## src/rtl/memwrite_checker_pkg.sv

```systemverilog
// memchk_pkg: types and constants shared by the memwrite_checker block.
//   state_e    - checker FSM states (idle, running, verdict pass/fail)
//   FC_*       - fail cause codes reported on fail_code
//   idx_width  - table index width, kept at least 1 bit for single-entry tables
package memchk_pkg;

    typedef enum logic [1:0] {
        ST_IDLE = 2'd0,
        ST_RUN  = 2'd1,
        ST_PASS = 2'd2,
        ST_FAIL = 2'd3
    } state_e;

    localparam logic [1:0] FC_NONE     = 2'd0;
    localparam logic [1:0] FC_BAD_ADDR = 2'd1;
    localparam logic [1:0] FC_BAD_DATA = 2'd2;
    localparam logic [1:0] FC_TIMEOUT  = 2'd3;

    function automatic int idx_width(input int n);
        return (n > 1) ? $clog2(n) : 1;
    endfunction

endpackage

```

## src/rtl/memwrite_checker_table.sv

```systemverilog
// memchk_table: N_EXP-entry register file of expected (address, data) pairs.
//   clk, reset  : clock, async active-high reset (clears every entry)
//   we_i        : write strobe; wr_idx_i >= N_EXP is dropped
//   wr_*        : write index / address / data
//   rd_idx_i    : read index (may equal N_EXP once a run is complete -> reads 0)
//   rd_*_o      : combinational read of the selected entry
module memchk_table
    import memchk_pkg::*;
#(
    parameter int ADDR_W = 16,
    parameter int DATA_W = 16,
    parameter int N_EXP  = 4,
    parameter int IDX_W  = idx_width(N_EXP),
    parameter int CNT_W  = $clog2(N_EXP + 1)
) (
    input  logic              clk,
    input  logic              reset,
    input  logic              we_i,
    input  logic [IDX_W-1:0]  wr_idx_i,
    input  logic [ADDR_W-1:0] wr_addr_i,
    input  logic [DATA_W-1:0] wr_data_i,
    input  logic [CNT_W-1:0]  rd_idx_i,
    output logic [ADDR_W-1:0] rd_addr_o,
    output logic [DATA_W-1:0] rd_data_o
);
    logic [ADDR_W-1:0] addr_q [N_EXP];
    logic [DATA_W-1:0] data_q [N_EXP];

    // Table storage: cleared on reset, one entry written per enabled cycle.
    always_ff @(posedge clk or posedge reset) begin
        if (reset) begin
            for (int i = 0; i < N_EXP; i++) begin
                addr_q[i] <= '0;
                data_q[i] <= '0;
            end
        end else if (we_i && (int'(wr_idx_i) < N_EXP)) begin
            addr_q[wr_idx_i] <= wr_addr_i;
            data_q[wr_idx_i] <= wr_data_i;
        end
    end

    // Read mux; out-of-range index yields zero rather than aliasing an entry.
    always_comb begin
        rd_addr_o = '0;
        rd_data_o = '0;
        for (int i = 0; i < N_EXP; i++) begin
            rd_addr_o = (int'(rd_idx_i) == i) ? addr_q[i] : rd_addr_o;
            rd_data_o = (int'(rd_idx_i) == i) ? data_q[i] : rd_data_o;
        end
    end

endmodule

```

## config.mk

```make
export PLATFORM = ihp-sg13g2
export DESIGN_NAME = memchk_table
export DESIGN_NICKNAME = d
export VERILOG_FILES = /design/src/rtl/memwrite_checker_pkg.sv /design/src/rtl/memwrite_checker_table.sv
export SDC_FILE = /design/constraint.sdc
export NUM_CORES = 1
export LEC_CHECK = 0
export ABC_AREA = 1
export BUFFER_PORTS_ARGS = -buffer_cell sg13g2_buf_2
export CORE_ASPECT_RATIO = 1.2
export CORE_MARGIN = 20
export CORE_UTILIZATION = 45
export DETAILED_ROUTE_END_ITERATION = 6
export PLACE_DENSITY_LB_ADDON = 0.3
export SKIP_LAST_GASP = 1
export SLEW_MARGIN = 5
export SYNTH_ARGS = -nofsm -noshare
export SYNTH_HDL_FRONTEND = slang
export SYNTH_SLANG_ARGS = --single-unit
```

## constraint.sdc

```tcl
create_clock -name clk -period 8.27 [get_ports clk]
set_input_delay 0.827 -clock clk [delete_from_list [all_inputs] [get_ports clk]]
set_output_delay 0.827 -clock clk [all_outputs]
set_load 0.05 [all_outputs]
```

## ihp-sg13g2_excerpts/config.mk

```make
# Excerpt of ihp-sg13g2/config.mk
# A value set with ?= is a default, which the design's own settings replace.
export DONT_USE_CELLS += \
sg13g2_lgcp_1 \
sg13g2_sighold \
sg13g2_slgcp_1 \
sg13g2_dfrbp_2
export IO_PLACER_V ?= Metal2
export IO_PLACER_H ?= Metal3
export CORE_MARGIN ?= 17.5
export PLACE_DENSITY ?= 0.65
export MIN_ROUTING_LAYER    ?= Metal2
export MAX_ROUTING_LAYER    ?= Metal5
```

## ihp-sg13g2_excerpts/tech.lef

```lef
# Excerpt of ihp-sg13g2/lef/sg13g2_tech.lef
LAYER Metal1
  TYPE ROUTING ;
  DIRECTION HORIZONTAL ;
  PITCH 0.42 ;
  WIDTH 0.16 ;
END Metal1
LAYER Metal2
  TYPE ROUTING ;
  DIRECTION VERTICAL ;
  PITCH 0.48 ;
  WIDTH 0.20 ;
END Metal2
LAYER Metal3
  TYPE ROUTING ;
  DIRECTION HORIZONTAL ;
  PITCH 0.42 ;
  WIDTH 0.20 ;
END Metal3
LAYER Metal4
  TYPE ROUTING ;
  DIRECTION VERTICAL ;
  PITCH 0.48 ;
  WIDTH 0.20 ;
END Metal4
LAYER Metal5
  TYPE ROUTING ;
  DIRECTION HORIZONTAL ;
  PITCH 0.42 ;
  WIDTH 0.20 ;
END Metal5
# Excerpt of ihp-sg13g2/lef/sg13g2_stdcell.lef
SITE CoreSite
  CLASS CORE ;
  SIZE 0.48 BY 3.78 ;
END CoreSite
```

## ihp-sg13g2_excerpts/setRC.tcl

```tcl
# Excerpt of ihp-sg13g2/setRC.tcl
# kohm/um and pF/um, for estimates until the routed wires are extracted.
set_layer_rc -layer Metal2 -resistance 2.53519E-03 -capacitance 1.69121E-04
set_layer_rc -layer Metal3 -resistance 1.54329E-03 -capacitance 1.82832E-04
set_layer_rc -layer Metal4 -resistance 6.31424E-04 -capacitance 1.66454E-04
set_layer_rc -layer Metal5 -resistance 6.84051E-04 -capacitance 8.57431E-05
set_wire_rc -signal -resistance 2.07259E-03 -capacitance 1.73072E-04
set_wire_rc -clock -resistance 2.48603E-03 -capacitance 1.44812E-04
```

## ihp-sg13g2_excerpts/cells.lib

```liberty
/* An excerpt, not the whole library; the values are those that the flow read. Cells: for some kinds
   of gate, the type with the most instances after synthesis (run 1). Some cells of the worst setup
   path after synthesis (run 1) are included. Delay tables are given for some arcs of that path, cut
   to the rows and columns near its slews and loads. Everything else is left out. */
/* ihp-sg13g2/lib/sg13g2_stdcell_typ_1p20V_25C.lib */
library (sg13g2_stdcell_typ_1p20V_25C) {
  delay_model : table_lookup;
  capacitive_load_unit (1,pf);
  leakage_power_unit : "1pW";
  time_unit : "1ns";
  voltage_unit : "1V";
  nom_temperature : 25;
  nom_voltage : 1.2;
  operating_conditions (sg13g2_stdcell_typ_1p20V_25C) {
    process : 1;
    temperature : 25;
    voltage : 1.2;
  }
  lu_table_template (TIMING_DELAY_7x7ds1) {
    variable_1 : input_net_transition;
    variable_2 : total_output_net_capacitance;
  }
  cell (sg13g2_buf_16) {
    area : 45.36;
    pin (X) {
      direction : "output";
      function : "A";
      timing () {
        related_pin : "A";
        timing_sense : positive_unate;
        timing_type : combinational;
        cell_rise (TIMING_DELAY_7x7ds1) {
          index_1 ("0.0186, 0.0966");
          index_2 ("0.001, 0.3744");
          values ( \
            "0.0559696, 0.129942", \
            "0.09361, 0.168776" \
          );
        }
      }
    }
    pin (A) {
      direction : "input";
      capacitance : 0.0170499;
    }
  }
  cell (sg13g2_buf_8) {
    area : 23.5872;
    pin (X) {
      direction : "output";
      function : "A";
      timing () {
        related_pin : "A";
        timing_sense : positive_unate;
        timing_type : combinational;
        cell_rise (TIMING_DELAY_7x7ds1) {
          index_1 ("0.0186, 0.0966, 0.174");
          index_2 ("0.001, 0.1872");
          values ( \
            "0.0558704, 0.128711", \
            "0.0936785, 0.167695", \
            "0.118276, 0.194256" \
          );
        }
      }
    }
    pin (A) {
      direction : "input";
      capacitance : 0.00856578;
    }
  }
  cell (sg13g2_dfrbpq_1) {
    area : 48.9888;
    cell_leakage_power : 510.516;
    pin (Q) {
      direction : "output";
      function : "IQ";
    }
    pin (CLK) {
      direction : "input";
      capacitance : 0.00276968;
    }
    pin (D) {
      direction : "input";
      capacitance : 0.00141962;
    }
    pin (RESET_B) {
      direction : "input";
      capacitance : 0.00508666;
    }
    ff (IQ,IQN) {
      clear : "RESET_B'";
      clocked_on : "CLK";
      next_state : "D";
    }
  }
  cell (sg13g2_nand2_1) {
    area : 7.2576;
    cell_leakage_power : 81.2456;
    pin (Y) {
      direction : "output";
      function : "!(A*B)";
    }
    pin (A) {
      direction : "input";
      capacitance : 0.00288593;
    }
    pin (B) {
      direction : "input";
      capacitance : 0.00297812;
    }
  }
  cell (sg13g2_nand3_1) {
    area : 9.072;
    pin (Y) {
      direction : "output";
      function : "!(A*B*C)";
      timing () {
        related_pin : "C";
        timing_sense : negative_unate;
        timing_type : combinational;
        cell_rise (TIMING_DELAY_7x7ds1) {
          index_1 ("0.0186, 0.0966");
          index_2 ("0.001, 0.0234");
          values ( \
            "0.0313866, 0.0958941", \
            "0.0617536, 0.139592" \
          );
        }
      }
    }
    pin (A) {
      direction : "input";
      capacitance : 0.00287977;
    }
    pin (B) {
      direction : "input";
      capacitance : 0.00300949;
    }
    pin (C) {
      direction : "input";
      capacitance : 0.00297917;
    }
  }
  cell (sg13g2_nor2b_1) {
    area : 9.072;
    cell_leakage_power : 130.258;
    pin (Y) {
      direction : "output";
      function : "!(A+!B_N)";
    }
    pin (A) {
      direction : "input";
      capacitance : 0.00292348;
    }
    pin (B_N) {
      direction : "input";
      capacitance : 0.00226593;
    }
  }
  cell (sg13g2_nor2b_2) {
    area : 12.7008;
    pin (Y) {
      direction : "output";
      function : "!(A+!B_N)";
      timing () {
        related_pin : "A";
        timing_sense : negative_unate;
        timing_type : combinational;
        cell_fall (TIMING_DELAY_7x7ds1) {
          index_1 ("0.0186, 0.0966");
          index_2 ("0.001, 0.0468");
          values ( \
            "0.0200522, 0.0762119", \
            "0.0392955, 0.122412" \
          );
        }
      }
    }
    pin (A) {
      direction : "input";
      capacitance : 0.00567165;
    }
    pin (B_N) {
      direction : "input";
      capacitance : 0.00268047;
    }
  }
  cell (sg13g2_o21ai_1) {
    area : 9.072;
    cell_leakage_power : 126.64;
    pin (Y) {
      direction : "output";
      function : "!((A1+A2)*B1)";
    }
    pin (A1) {
      direction : "input";
      capacitance : 0.00337155;
    }
    pin (A2) {
      direction : "input";
      capacitance : 0.0033406;
    }
    pin (B1) {
      direction : "input";
      capacitance : 0.00320963;
    }
  }
}
```

The excerpt's cells in the synthesized netlist (run 1) --
Instances and area:
- nand2_1 | number 142, area 1030.6 um2
- dfrbpq_1 | number 128, area 6270.6 um2
- o21ai_1 | number 128, area 1161.2 um2
- nor2b_1 | number 72, area 653.2 um2
- nor2b_2 | number 51, area 647.7 um2
- buf_16 | number 6, area 272.2 um2
- nand3_1 | number 4, area 36.3 um2
- buf_8 | number 2, area 47.2 um2
- other types (9) | number 170, area 1509.6 um2
- total | number 703, area 11628.5 um2

Cell delays on the worst setup path before layout (run 1) --
OpenSTA, ideal clock, no wires.
Start of the path: path type in2out, input arrival 0.8270 ns
Arc by arc:
- buf_16 | pins A to X, transitions fall to fall, input transition 0.0000 ns, load capacitance 0.0486 pF, cell delay 0.0627 ns
- nand3_1 | pins C to Y, transitions fall to rise, input transition 0.0244 ns, load capacitance 0.0087 pF, cell delay 0.0562 ns
- buf_8 | pins A to X, transitions rise to rise, input transition 0.0558 ns, load capacitance 0.0580 pF, cell delay 0.0964 ns
- buf_16 | pins A to X, transitions rise to rise, input transition 0.0433 ns, load capacitance 0.0583 pF, cell delay 0.0793 ns
- nor2b_2 | pins A to Y, transitions rise to fall, input transition 0.0294 ns, load capacitance 0.0031 pF, cell delay 0.0254 ns
- nor2_1 | pins A to Y, transitions fall to rise, input transition 0.0231 ns, load capacitance 0.0031 pF, cell delay 0.0556 ns
- nand2_1 | pins B to Y, transitions rise to fall, input transition 0.0452 ns, load capacitance 0.0500 pF, cell delay 0.2496 ns
At the end point: arrival time 1.4522 ns, required time 7.4430 ns, setup slack 5.9908 ns

==> run summary, run 1 <==
The setup skew after layout is 0 ns. The number of H-tree levels came out at 5. The number of well taps came out at 0. The minimum setup slack in the final design is 5.226 ns.

The non-filler instance count after layout is 856. Before CTS, the worst setup slack after placement is 5.222 ns. The tree is rooted in a sg13g2_buf_8. The TritonCTS clock tree is done.

The clock insertion delay at the later pin of the skew report is 0.37 ns. The number of buffers added for setup after CTS is 0. The placeable core area is 0.02490 mm2. In this run, the number of DRC markers left after iteration 0 of detailed routing was 245. The critical-path maximum fanout is 8. The routability congestion estimate came out at 0.5126. The die is 216.1 um tall. The initial antenna violation count is 0. A synthesized cell averages 16.54 um2.

The analysis attributes to cell leakage a power of 805.5 nW. The critical path goes through buf_2 -> inv_8 -> nand3_1 -> buf_1 -> buf_1 -> nor2b_2 -> nor2_1 -> nand2_2 -> buf_2. The quantity of I/O buffers inserted on ports is 71. The layout has 1405 filler cells. The slew at the pin closest to its max-slew limit came out at 0.4871 ns. The number of diodes added for antenna fixing came out at 0.

The hold violation total from the final report was 0. The clock tree buffer depth came out at 3. The total CTS buffers is 49. Clock-pin slew was measured on the worst setup and hold paths at 0.02 ns. The maximum operating frequency came out at 328.5 MHz. The placed wire-length estimate after detailed placement is 15690 um. The classification of the worst setup path is in2out.

The chip width is 186.7 um. The count of TritonRoute iterations in the first routing pass is 4. The number of global-route vias before repair came out at 5204. The most common cell after layout, fill and taps aside is sg13g2_nand2_1. In the routed design, unresolved DRC markers number 0.

The number of hold-repair buffers added at the cts stage is 0. The maximum VDD drop is 1.544 mV. The detailed-routing wirelength on Metal2 came out at 11260 um. For this run, the share of the core covered by cells in the final layout is 0.5429. In the layout the commonest cells are sg13g2_nand2_1, sg13g2_o21ai_1, sg13g2_dfrbpq_1. The path class of the tightest hold or removal check is reg2reg. The total routing usage reported by global routing came out at 0.07184.

The number of max-fanout violations in the final report was 1. The routed length on Metal3 is 9216 um. Setup repair after global routing left no endpoint under its margin. For this configuration, the core starts out at a cell density of 0.4670. The worst path buffer plus inverter count is 5. The max-slew violation count was 0.

At the worst endpoint, the required time is 7.44 ns. The net count of the mapped netlist came out at 743. The part of the cycle the worst path needs is 0.3681. The final layout contains routed wiring with a total length of 20780 um. In this run the power density over the cells is 146.7 mW/mm2. After routing, the total negative slack on setup checks comes to 0 ns. On the critical path, the stage with the largest delay is an instance of sg13g2_nand3_1. From synthesis to final layout, the design area changed by 16.26%. The synthesized netlist occupies a cell area of 0.01163 mm2. The critical path arrival is 2.22 ns. The smallest hold slack is 0.2840 ns. The register-to-register setup slack came out at 7.80 ns.

The top-level I/O count is 72. The remaining global-route overflow came out at 0. The instance count of the mapped netlist is 703. The pin count of the biggest net entering global routing is 17. Dividing the detail-routed wire length by the instance count gives 24.28 um. The first global-routing pass estimated 33550 um of wire. The worst setup path is captured at an output pin. The number of nets with antenna violations after routing is 0.

Wire segments on Metal4 add up to 309 um in the final route. The number of clock sinks seen by CTS is 128. The worst slew margin relative to its limit is 0.8057. The final period demand of the worst path came out at 3.044 ns. The total via count in the routed design came out at 4978.

The number of max-cap violations came out at 0. The die covers 0.04035 mm2. The final reports fail on fanout limit.

For this run, the slowest stage of the critical path takes 0.40 ns. The final number of setup-violating endpoints came out at 0. Among cell families on the critical path, the largest total delay comes from buffers and inverters.

Once placement completed, the tool counted placed cells totaling 807. The fraction of the yosys area taken by sequential cells is 0.5392. The post-cts sizing count came out at 0. The flow ran to the end, but the final reports show violations. The via density per instance came out at 5.815.

The number of nets in the layout is 898. In the final layout, the share of cells above drive strength 1 is 0.2301. For this run, the number of Yosys warnings is 1. The post-synthesis register bit count came out at 128. The standard-cell row count is 45. The kind of start point of the critical path is an input pin.

The unique cell type count in the Yosys netlist is 17.
[cells in the mapped netlist, drive strengths merged]
cell / count / area (um2)
nand2: 165 / 1281
dfrbpq: 128 / 6271
o21ai: 128 / 1161
nor2b: 123 / 1301
nor2: 65 / 475.4
buf: 42 / 802.0
inv: 42 / 246.8
nor3: 6 / 54.43
nand3: 4 / 36.29
[layout make-up]
class                   instances  area (um2)  area share
clock buffers                  49        1504      0.1113
inverters                      42       246.8     0.01825
repair buffers                146        1188     0.08791
multi-input cells             491        4309      0.3187
flip-flops and latches        128        6271      0.4638
[registers in the layout, summed over array words and instances, names as in the netlist]
register	cells
addr_q	64
data_q	64
[per-stage QoR]
stage,power [mW],instance area [um2]
6_report,1.983,13520
5_1_grt,2.045,13520
4_1_cts,1.991,13520
3_5_place_dp,1.194,12020
3_3_place_gp,1.186,12020
2_1_floorplan,1.152,11630
[worst paths after layout]
path,depth (start not counted),to,startpoint
max,9,rd_data_o[11],rd_idx_i[1]
min,2,addr_q[51],addr_q[51]
max reg2reg,2,data_q[11],data_q[11]
min reg2reg,2,addr_q[51],addr_q[51]
max in group asynchronous,8,addr_q[41],reset
min in group asynchronous,3,data_q[8],reset
[cells by family (layout without fill, tap and decap cells)]
| kind of cell | count (synthesis) | after routing | share of synthesized area |
|---|---|---|---|
| flip-flops | 128 | 128 | 0.5392 |
| AND/OR/NAND/NOR | 363 | 363 | 0.2707 |
| buffers and inverters | 84 | 237 | 0.09019 |
| AO/OA/AOI/OAI | 128 | 128 | 0.09986 |
[per-layer routing]
| layer | vias to the layer above | part of all wire | global-route usage |
|---|---|---|---|
| Metal5 | - | 0 | 0 |
| Metal4 | 0 | 0.015 | 0 |
| Metal3 | 63 | 0.44 | 0.1171 |
| Metal2 | 2287 | 0.54 | 0.1751 |
| Metal1 | 2628 | - | - |
[worst min-delay path, stage by stage (launching register included)]
cell and delay (ns):
sg13g2_dfrbpq_1 0.17, sg13g2_nand2_1 0.04, sg13g2_o21ai_1 0.04
[power by group]
part | internal [mW] | total, mW | switching [mW]
clock | 0.572 | 0.796 | 0.223
combinational | 0.0970 | 0.201 | 0.104
sequential | 0.958 | 0.987 | 0.0293
total | 1.63 | 1.98 | 0.356
(Power assumes the default switching activity.)
==> run 2: changes to the inputs <==
==> constraint.sdc (replaced) <==
create_clock -name clk -period 3.2 [get_ports clk]
set_input_delay 0.32 -clock clk [delete_from_list [all_inputs] [get_ports clk]]
set_output_delay 0.32 -clock clk [all_outputs]
set_load 0.05 [all_outputs]
==> run 2 against run 1 <==
- the flow still finishes with violations (fanout limit)
- first-iteration DRC count is 0.82% higher
- routed wire length increased by 2.0%
- die area did not move
- hold slack worse by 0.091 ns
- register-to-register slack worse by 5.1 ns
- clock power grew to 2.6 times the previous value
- cell count down 0.12%
- clock-buffer cell count did not move
- critical endpoint is now rd_addr_o[8]
==> run summary, run 2 (synthesis results as in run 1) <==
The slowest stage of the critical path is the sg13g2_nand3_1 cell. Grouping stages by cell kind, the critical path spends the most delay in buffers and inverters. The critical-path maximum fanout is 8 (unchanged). The layout cell share with drive strength beyond 1 came out at 0.2316 (+0.001439). The max-slew violation count came out at 0 (unchanged). The worst-case reg-to-reg path depth came out at 2 (unchanged). The number of inserted filler cells in the final layout is 1400 (-0.36%). The power share of the combinational group is 0.101 (about the same).

The total power divided by cell area is 380.3 mW/mm2 (+160%). In this run the most critical hold path is launched from wr_data_i[10]. The top-level I/O count was 72 (unchanged).

The number of well taps is 0 (unchanged). The routed length on Metal3 came out at 9255 um (+0.42%). The tree is rooted in a sg13g2_buf_8. The number of global-route vias before repair is 5220 (+0.31%). The library cell used most frequently in the layout, excluding fill and tap cells, is sg13g2_nand2_1. The detailed-routing wirelength on Metal2 was 11720 um (+4.1%). The maximum operating frequency came out at 520.8 MHz. The clock power share came out at 0.403 (+0.002). The routed wire length came out at 21200 um (+2.0%). The power share of the sequential group was 0.496 (-0.002).

The total routing usage reported by global routing is 0.07242 (+0.0005805). The average wire length per cell after detail routing is 24.80 um (+2.1%). The slew at the pin closest to its max-slew limit is 0.4716 ns (-0.01546 ns).

The quantity of I/O buffers inserted on ports is 71 (unchanged). The total CTS buffers came out at 49 (unchanged). The worst hold path belongs to the class in2reg. The number of buffers added for setup after CTS is 0 (unchanged). The number of max-fanout violations in the final report came out at 1 (unchanged). The number of hold-repair buffers added at the cts stage came out at 0 (unchanged). The total negative slack came out at 0 ns (unchanged).

The iteration-0 DRC count of the detailed router is 247 (+0.82%). The final number of setup-violating endpoints is 0 (unchanged). The first-pass GRT wire length came out at 33720 um (+0.49%).

The remaining global-route overflow is 0 (unchanged). The part of the cycle the worst path needs is 0.6001. STA classifies the critical path endpoint as an output pin. The final period demand of the worst path came out at 1.920 ns. The initial antenna violation count is 0 (unchanged). The initial core utilization came out at 0.4670 (unchanged). The power spent charging and discharging nets came out at 0.9370 mW (+160%).

The total via count in the routed design came to 4939 (-0.78%). The critical path arrival came out at 1.60 ns (-0.62 ns). The number of nets with antenna violations after routing is 0 (unchanged). The via density per instance is 5.777 (-0.67%). The routability congestion estimate is 0.5159 (+0.64%). The number of clock sinks seen by CTS came out at 128 (unchanged).

The placeable core area was 0.02490 mm2 (unchanged). The internal power of the cells is 4.204 mW (+160%). The pin count of the biggest net entering global routing came out at 17 (unchanged). The signal on the critical path passes through buf_2 -> buf_1 -> inv_8 -> nand3_1 -> buf_1 -> nor2b_1 -> nor2_1 -> nand2_1 -> buf_2.

The post-cts sizing count is 0 (unchanged). The clock edge transition at the registers on the reported setup and hold paths came to 0.02 ns (about the same). The leakage power total came out at 805.1 nW (about the same).

The switching part of the total is 0.1822 (+0.002722). The number of max-cap violations was 0 (unchanged). For hold timing, the worst endpoint is data_q[58].

The clock tree buffer depth was 3 (unchanged). The maximum VDD drop came out at 5.170 mV (+230%). The number of H-tree levels is 5 (unchanged). The setup slack after placement came to 1.246 ns (-3.976 ns). The TritonCTS clock tree is done. The layout overhead on the synthesized area was 16.26% (unchanged). The checks that failed: fanout limit. The data required time at the worst endpoint is 2.88 ns (-4.56 ns). In the final layout, the registers with the most flip-flops are addr_q: 64 flops, data_q: 64 flops.

The die outline area is 0.04035 mm2 (unchanged). The register-to-register setup slack is 2.75 ns (-5.05 ns). The height of the chip is 216.1 um (unchanged). The setup skew after layout was 0 ns (unchanged).

The standard-cell row count came out at 45 (unchanged). The routed length on Metal4 came out at 229 um (-26%). The clock insertion delay at the later pin of the skew report is 0.36 ns (about the same).

The worst slew margin relative to its limit is 0.8119 (+0.006167). The worst path buffer plus inverter count is 5 (unchanged). The library cells used most frequently in the layout, excluding fill and tap cells, are sg13g2_nand2_1, sg13g2_o21ai_1, sg13g2_dfrbpq_1. The number of diodes added for antenna fixing came out at 0 (unchanged). The delay of the slowest cell on the worst path came out at 0.35 ns (-0.05 ns). The classification of the worst setup path is in2out.

In this run the critical register-to-register path is captured at addr_q[53]. The worst hold path depth is 3 (+1). The placed wire-length estimate after detailed placement came out at 15630 um (-0.33%). The minimum setup slack in the final design was 1.280 ns (-3.946 ns). The DRC violation count after routing is 0 (unchanged). Setup repair after global routing left no endpoint under its margin. The startpoint identified for the worst register-to-register timing path is addr_q[53].

The chip width is 186.7 um (unchanged). The number of nets in the layout is 897 (-0.11%). The kind of start point of the critical path is an input pin. The count of TritonRoute iterations in the first routing pass came out at 4 (unchanged). The run finished, with violations left. The hold violation total from the final report was 0 (unchanged).
-- run 2: changes by cell type in the layout (fill, tap and decap cells not counted) --
cell and delta:
sg13g2_buf_1 -2, sg13g2_buf_4 +1
-- run 2: layout make-up --
type / count / area (um2) / area share
repair buffers: 145 / 1188 / 0.08791
inverters: 42 / 246.8 / 0.01825
multi-input cells: 491 / 4309 / 0.3187
flip-flops and latches: 128 / 6271 / 0.4638
clock buffers: 49 / 1504 / 0.1113
-- run 2: power by group through the flow --
stage | clock network (mW) | logic, mW | registers [mW]
2_1_floorplan | 0 | 0.424 | 2.55
4_1_cts | 2.08 | 0.524 | 2.55
5_1_grt | 2.17 | 0.569 | 2.57
3_3_place_gp | 0 | 0.509 | 2.56
6_report | 2.07 | 0.519 | 2.55
3_5_place_dp | 0 | 0.521 | 2.56
-- run 2: metrics by stage --
| step | instances | hold WS, ns | power (mW) | area [um2] | util |
|---|---|---|---|---|---|
| floorplan | 703 | 0.2654 | 2.978 | 11630 | - |
| global placement | 806 | 0.2750 | 3.065 | 12020 | 0.4825 |
| detailed placement | 806 | 0.2785 | 3.083 | 12020 | 0.4825 |
| CTS | 855 | 0.1711 | 5.155 | 13520 | 0.5429 |
| global route | 855 | 0.1691 | 5.302 | 13520 | 0.5429 |
| finish | 855 | 0.1933 | 5.141 | 13520 | 0.5429 |
-- run 2: worst max-delay path by stage --
stage | startpoint | endpoint | slack, ns | depth (start not counted)
floorplan | reset | addr_q[0] | 0.48 | 1
global placement | rd_idx_i[2] | rd_data_o[4] | 1.26 | 9
detailed placement | rd_idx_i[1] | rd_addr_o[8] | 1.25 | 9
CTS | rd_idx_i[1] | rd_addr_o[8] | 1.24 | 9
global route | rd_idx_i[1] | rd_addr_o[8] | 1.13 | 9
finish | rd_idx_i[1] | rd_addr_o[8] | 1.28 | 9
-- run 2: layer usage --
metal | up-vias | track usage | share of wire
Metal5 | - | 0 | 0
Metal1 | 2619 | - | -
Metal3 | 54 | 0.1158 | 0.44
Metal4 | 0 | 0.0007526 | 0.011
Metal2 | 2266 | 0.1786 | 0.55
-- run 2: worst reg2reg max path, stage by stage (launching register included) --
cell and delay, ns:
sg13g2_dfrbpq_1 0.18, sg13g2_nand2_1 0.08, sg13g2_o21ai_1 0.06
==> run 3: changes to the inputs <==
==> constraint.sdc (replaced) <==
create_clock -name clk -period 1.85 [get_ports clk]
set_input_delay 0.185 -clock clk [delete_from_list [all_inputs] [get_ports clk]]
set_output_delay 0.185 -clock clk [all_outputs]
set_load 0.05 [all_outputs]
==> run 3 against run 2 <==
- the run still ends with fanout limit unresolved
- first-iteration DRC count is 35% lower
- setup slack got worse by 0.81 ns
- via count is essentially flat
- clock skew unchanged
- register-to-register slack got worse by 1.3 ns
- routed wire length up 1.4%
- critical path type unchanged
==> run summary, run 3 (synthesis results as in run 1) <==
The total power divided by cell area came to 652.2 mW/mm2 (+71%). The total negative slack came out at 0 ns (unchanged). The post-cts sizing count is 0 (unchanged). The final reports fail on fanout limit. The clock power share came to 0.402 (about the same). The layout cell share with drive strength beyond 1 is 0.2451 (+0.01351).

The number of clock sinks seen by CTS came out at 128 (unchanged). The number of max-cap violations came to 0 (unchanged). Leaving out fill and tap cells, the most frequent cell in the layout is sg13g2_nand2_1.

The die outline area is 0.04035 mm2 (unchanged). The number of global-route vias before repair came out at 5275 (+1.1%). The total via count in the routed design came out at 4942 (+0.061%). The final number of setup-violating endpoints came to 0 (unchanged). The worst slew margin relative to its limit is 0.8720 (+0.06008). The clock tree buffer depth came out at 3 (unchanged). The number of H-tree levels came out at 5 (unchanged).

The routed wire length came out at 21500 um (+1.4%). The average wire length per cell after detail routing is 24.85 um (+0.22%). The library cells used most frequently in the layout, excluding fill and tap cells, are sg13g2_nand2_1, sg13g2_o21ai_1, sg13g2_dfrbpq_1. The final period demand of the worst path came out at 1.380 ns. The largest registers in the layout are addr_q: 64 flops, data_q: 64 flops. The maximum VDD drop is 10.39 mV (+100%).

The worst setup path is captured at an output pin. The standard-cell row count came to 45 (unchanged). The total CTS buffers came out at 49 (unchanged).

Setup repair after global routing left no endpoint under its margin. The initial core utilization is 0.4670 (unchanged). The number of nets with antenna violations after routing was 0 (unchanged). The number of hold-repair buffers added at the cts stage came out at 0 (unchanged). The via density per instance came out at 5.713 (-1.1%). The quantity of I/O buffers inserted on ports came out at 71 (unchanged). The clock edge transition at the registers on the reported setup and hold paths was 0.02 ns (about the same). The run finished, with violations left. The number of well taps is 0 (unchanged).

The power share of the combinational group came out at 0.102 (about the same). The critical-path maximum fanout came to 8 (unchanged). The data required time at the worst endpoint came to 1.66 ns (-1.22 ns).

TritonCTS built the clock tree. The hold violation total from the final report was 0 (unchanged). The placeable core area came out at 0.02490 mm2 (unchanged).

The routability congestion estimate came to 0.5150 (-0.17%). The chip width is 186.7 um (unchanged). The slew at the pin closest to its max-slew limit came out at 0.3210 ns (-0.1507 ns).

The leakage power total came to 795.5 nW (-1.2%). The total routing usage reported by global routing came out at 0.07263 (+0.0002177). The initial antenna violation count is 0 (unchanged).

The remaining global-route overflow is 0 (unchanged). The internal power of the cells came out at 7.277 mW (+73%). The smallest hold slack came out at 0.06049 ns (-0.1328 ns). The critical path arrival came to 1.20 ns (-0.40 ns). The iteration-0 DRC count of the detailed router is 160 (-35%). The path category of the worst min-delay check is in2reg. The max-slew violation count came out at 0 (unchanged). The setup skew after layout came out at 0 ns (unchanged).

The placed wire-length estimate after detailed placement was 15860 um (+1.4%). The first-pass GRT wire length is 33950 um (+0.69%). The clock insertion delay at the later pin of the skew report is 0.36 ns (about the same). Clock tree synthesis selected as its root buffer the cell sg13g2_buf_8. The number of diodes added for antenna fixing is 0 (unchanged). The pin count of the biggest net entering global routing is 17 (unchanged). The critical path in this run is classified as in2out. The top-level I/O count is 72 (unchanged). The DRC violation count after routing was 0 (unchanged).

The switching part of the total came out at 0.1812 (-0.001060). The number of buffers added for setup after CTS came out at 0 (unchanged). The number of max-fanout violations in the final report came out at 1 (unchanged). The layout overhead on the synthesized area came out at 17.19%. The part of the cycle the worst path needs came out at 0.7461. The power share of the sequential group came out at 0.496 (about the same). The number of nets in the layout was 907 (+1.1%). STA classifies the critical path startpoint as an input pin. The height of the chip is 216.1 um (unchanged). The maximum operating frequency came out at 724.5 MHz.

The power spent charging and discharging nets is 1.610 mW (+72%). The count of TritonRoute iterations in the first routing pass came to 4 (unchanged).
-- run 3: layout make-up --
cell class              instances  area (um2)
multi-input cells             491        4309
repair buffers                155        1295
fillers                      1416       11270
clock buffers                  49        1504
flip-flops and latches        128        6271
inverters                      42       248.6
-- run 3: metal layers --
layer	GRT usage	routed length [um]	vias up
Metal1	-	-	2640
Metal2	0.1705	11490	2247
Metal3	0.1214	9615	55
Metal4	0.002903	387	0
Metal5	0	0	-
-- run 3: through the flow --
stage                     cells  setup slack, ns  area [um2]  total power [mW]  utilization
after floorplan             703           0.3364       11630             5.133            -
after global placement      816           0.4415       12120             5.311       0.4868
after detailed placement    816           0.4470       12120             5.342       0.4868
after CTS                   865           0.4441       13630             8.919       0.5473
after global routing        865           0.3464       13630             9.155       0.5473
final                       865           0.4697       13630             8.888       0.5473
-- run 3: worst paths after layout --
check                           depth (start not counted)  slack, ns    startpoint      endpoint
worst min-delay path                                    3       0.06  wr_addr_i[5]     addr_q[5]
max in group asynchronous                               5       1.11         reset    addr_q[10]
worst min register to register                          2       0.29    addr_q[27]    addr_q[27]
min in group asynchronous                               3       0.21         reset     addr_q[1]
worst max-delay path                                    9       0.47   rd_idx_i[0]  rd_addr_o[0]
worst max register to register                          2       1.41    data_q[14]    data_q[14]
-- run 3: critical path, stage by stage --
cell and delay [ns]:
sg13g2_buf_2 0.07, sg13g2_nor2_2 0.05, sg13g2_nand2_2 0.05, sg13g2_buf_1 0.20, sg13g2_buf_1 0.27, sg13g2_nor2b_1 0.07
sg13g2_nor2_1 0.08, sg13g2_nand2_1 0.07, sg13g2_buf_2 0.14
-- run 3: power by group through the flow --
| stage | Sequential, mW | Combinational, mW | Clock [mW] |
|---|---|---|---|
| 2_1_floorplan | 4.40 | 0.733 | 0 |
| 3_3_place_gp | 4.42 | 0.890 | 0 |
| 3_5_place_dp | 4.43 | 0.909 | 0 |
| 4_1_cts | 4.41 | 0.914 | 3.59 |
| 5_1_grt | 4.44 | 0.990 | 3.73 |
| 6_report | 4.41 | 0.906 | 3.57 |
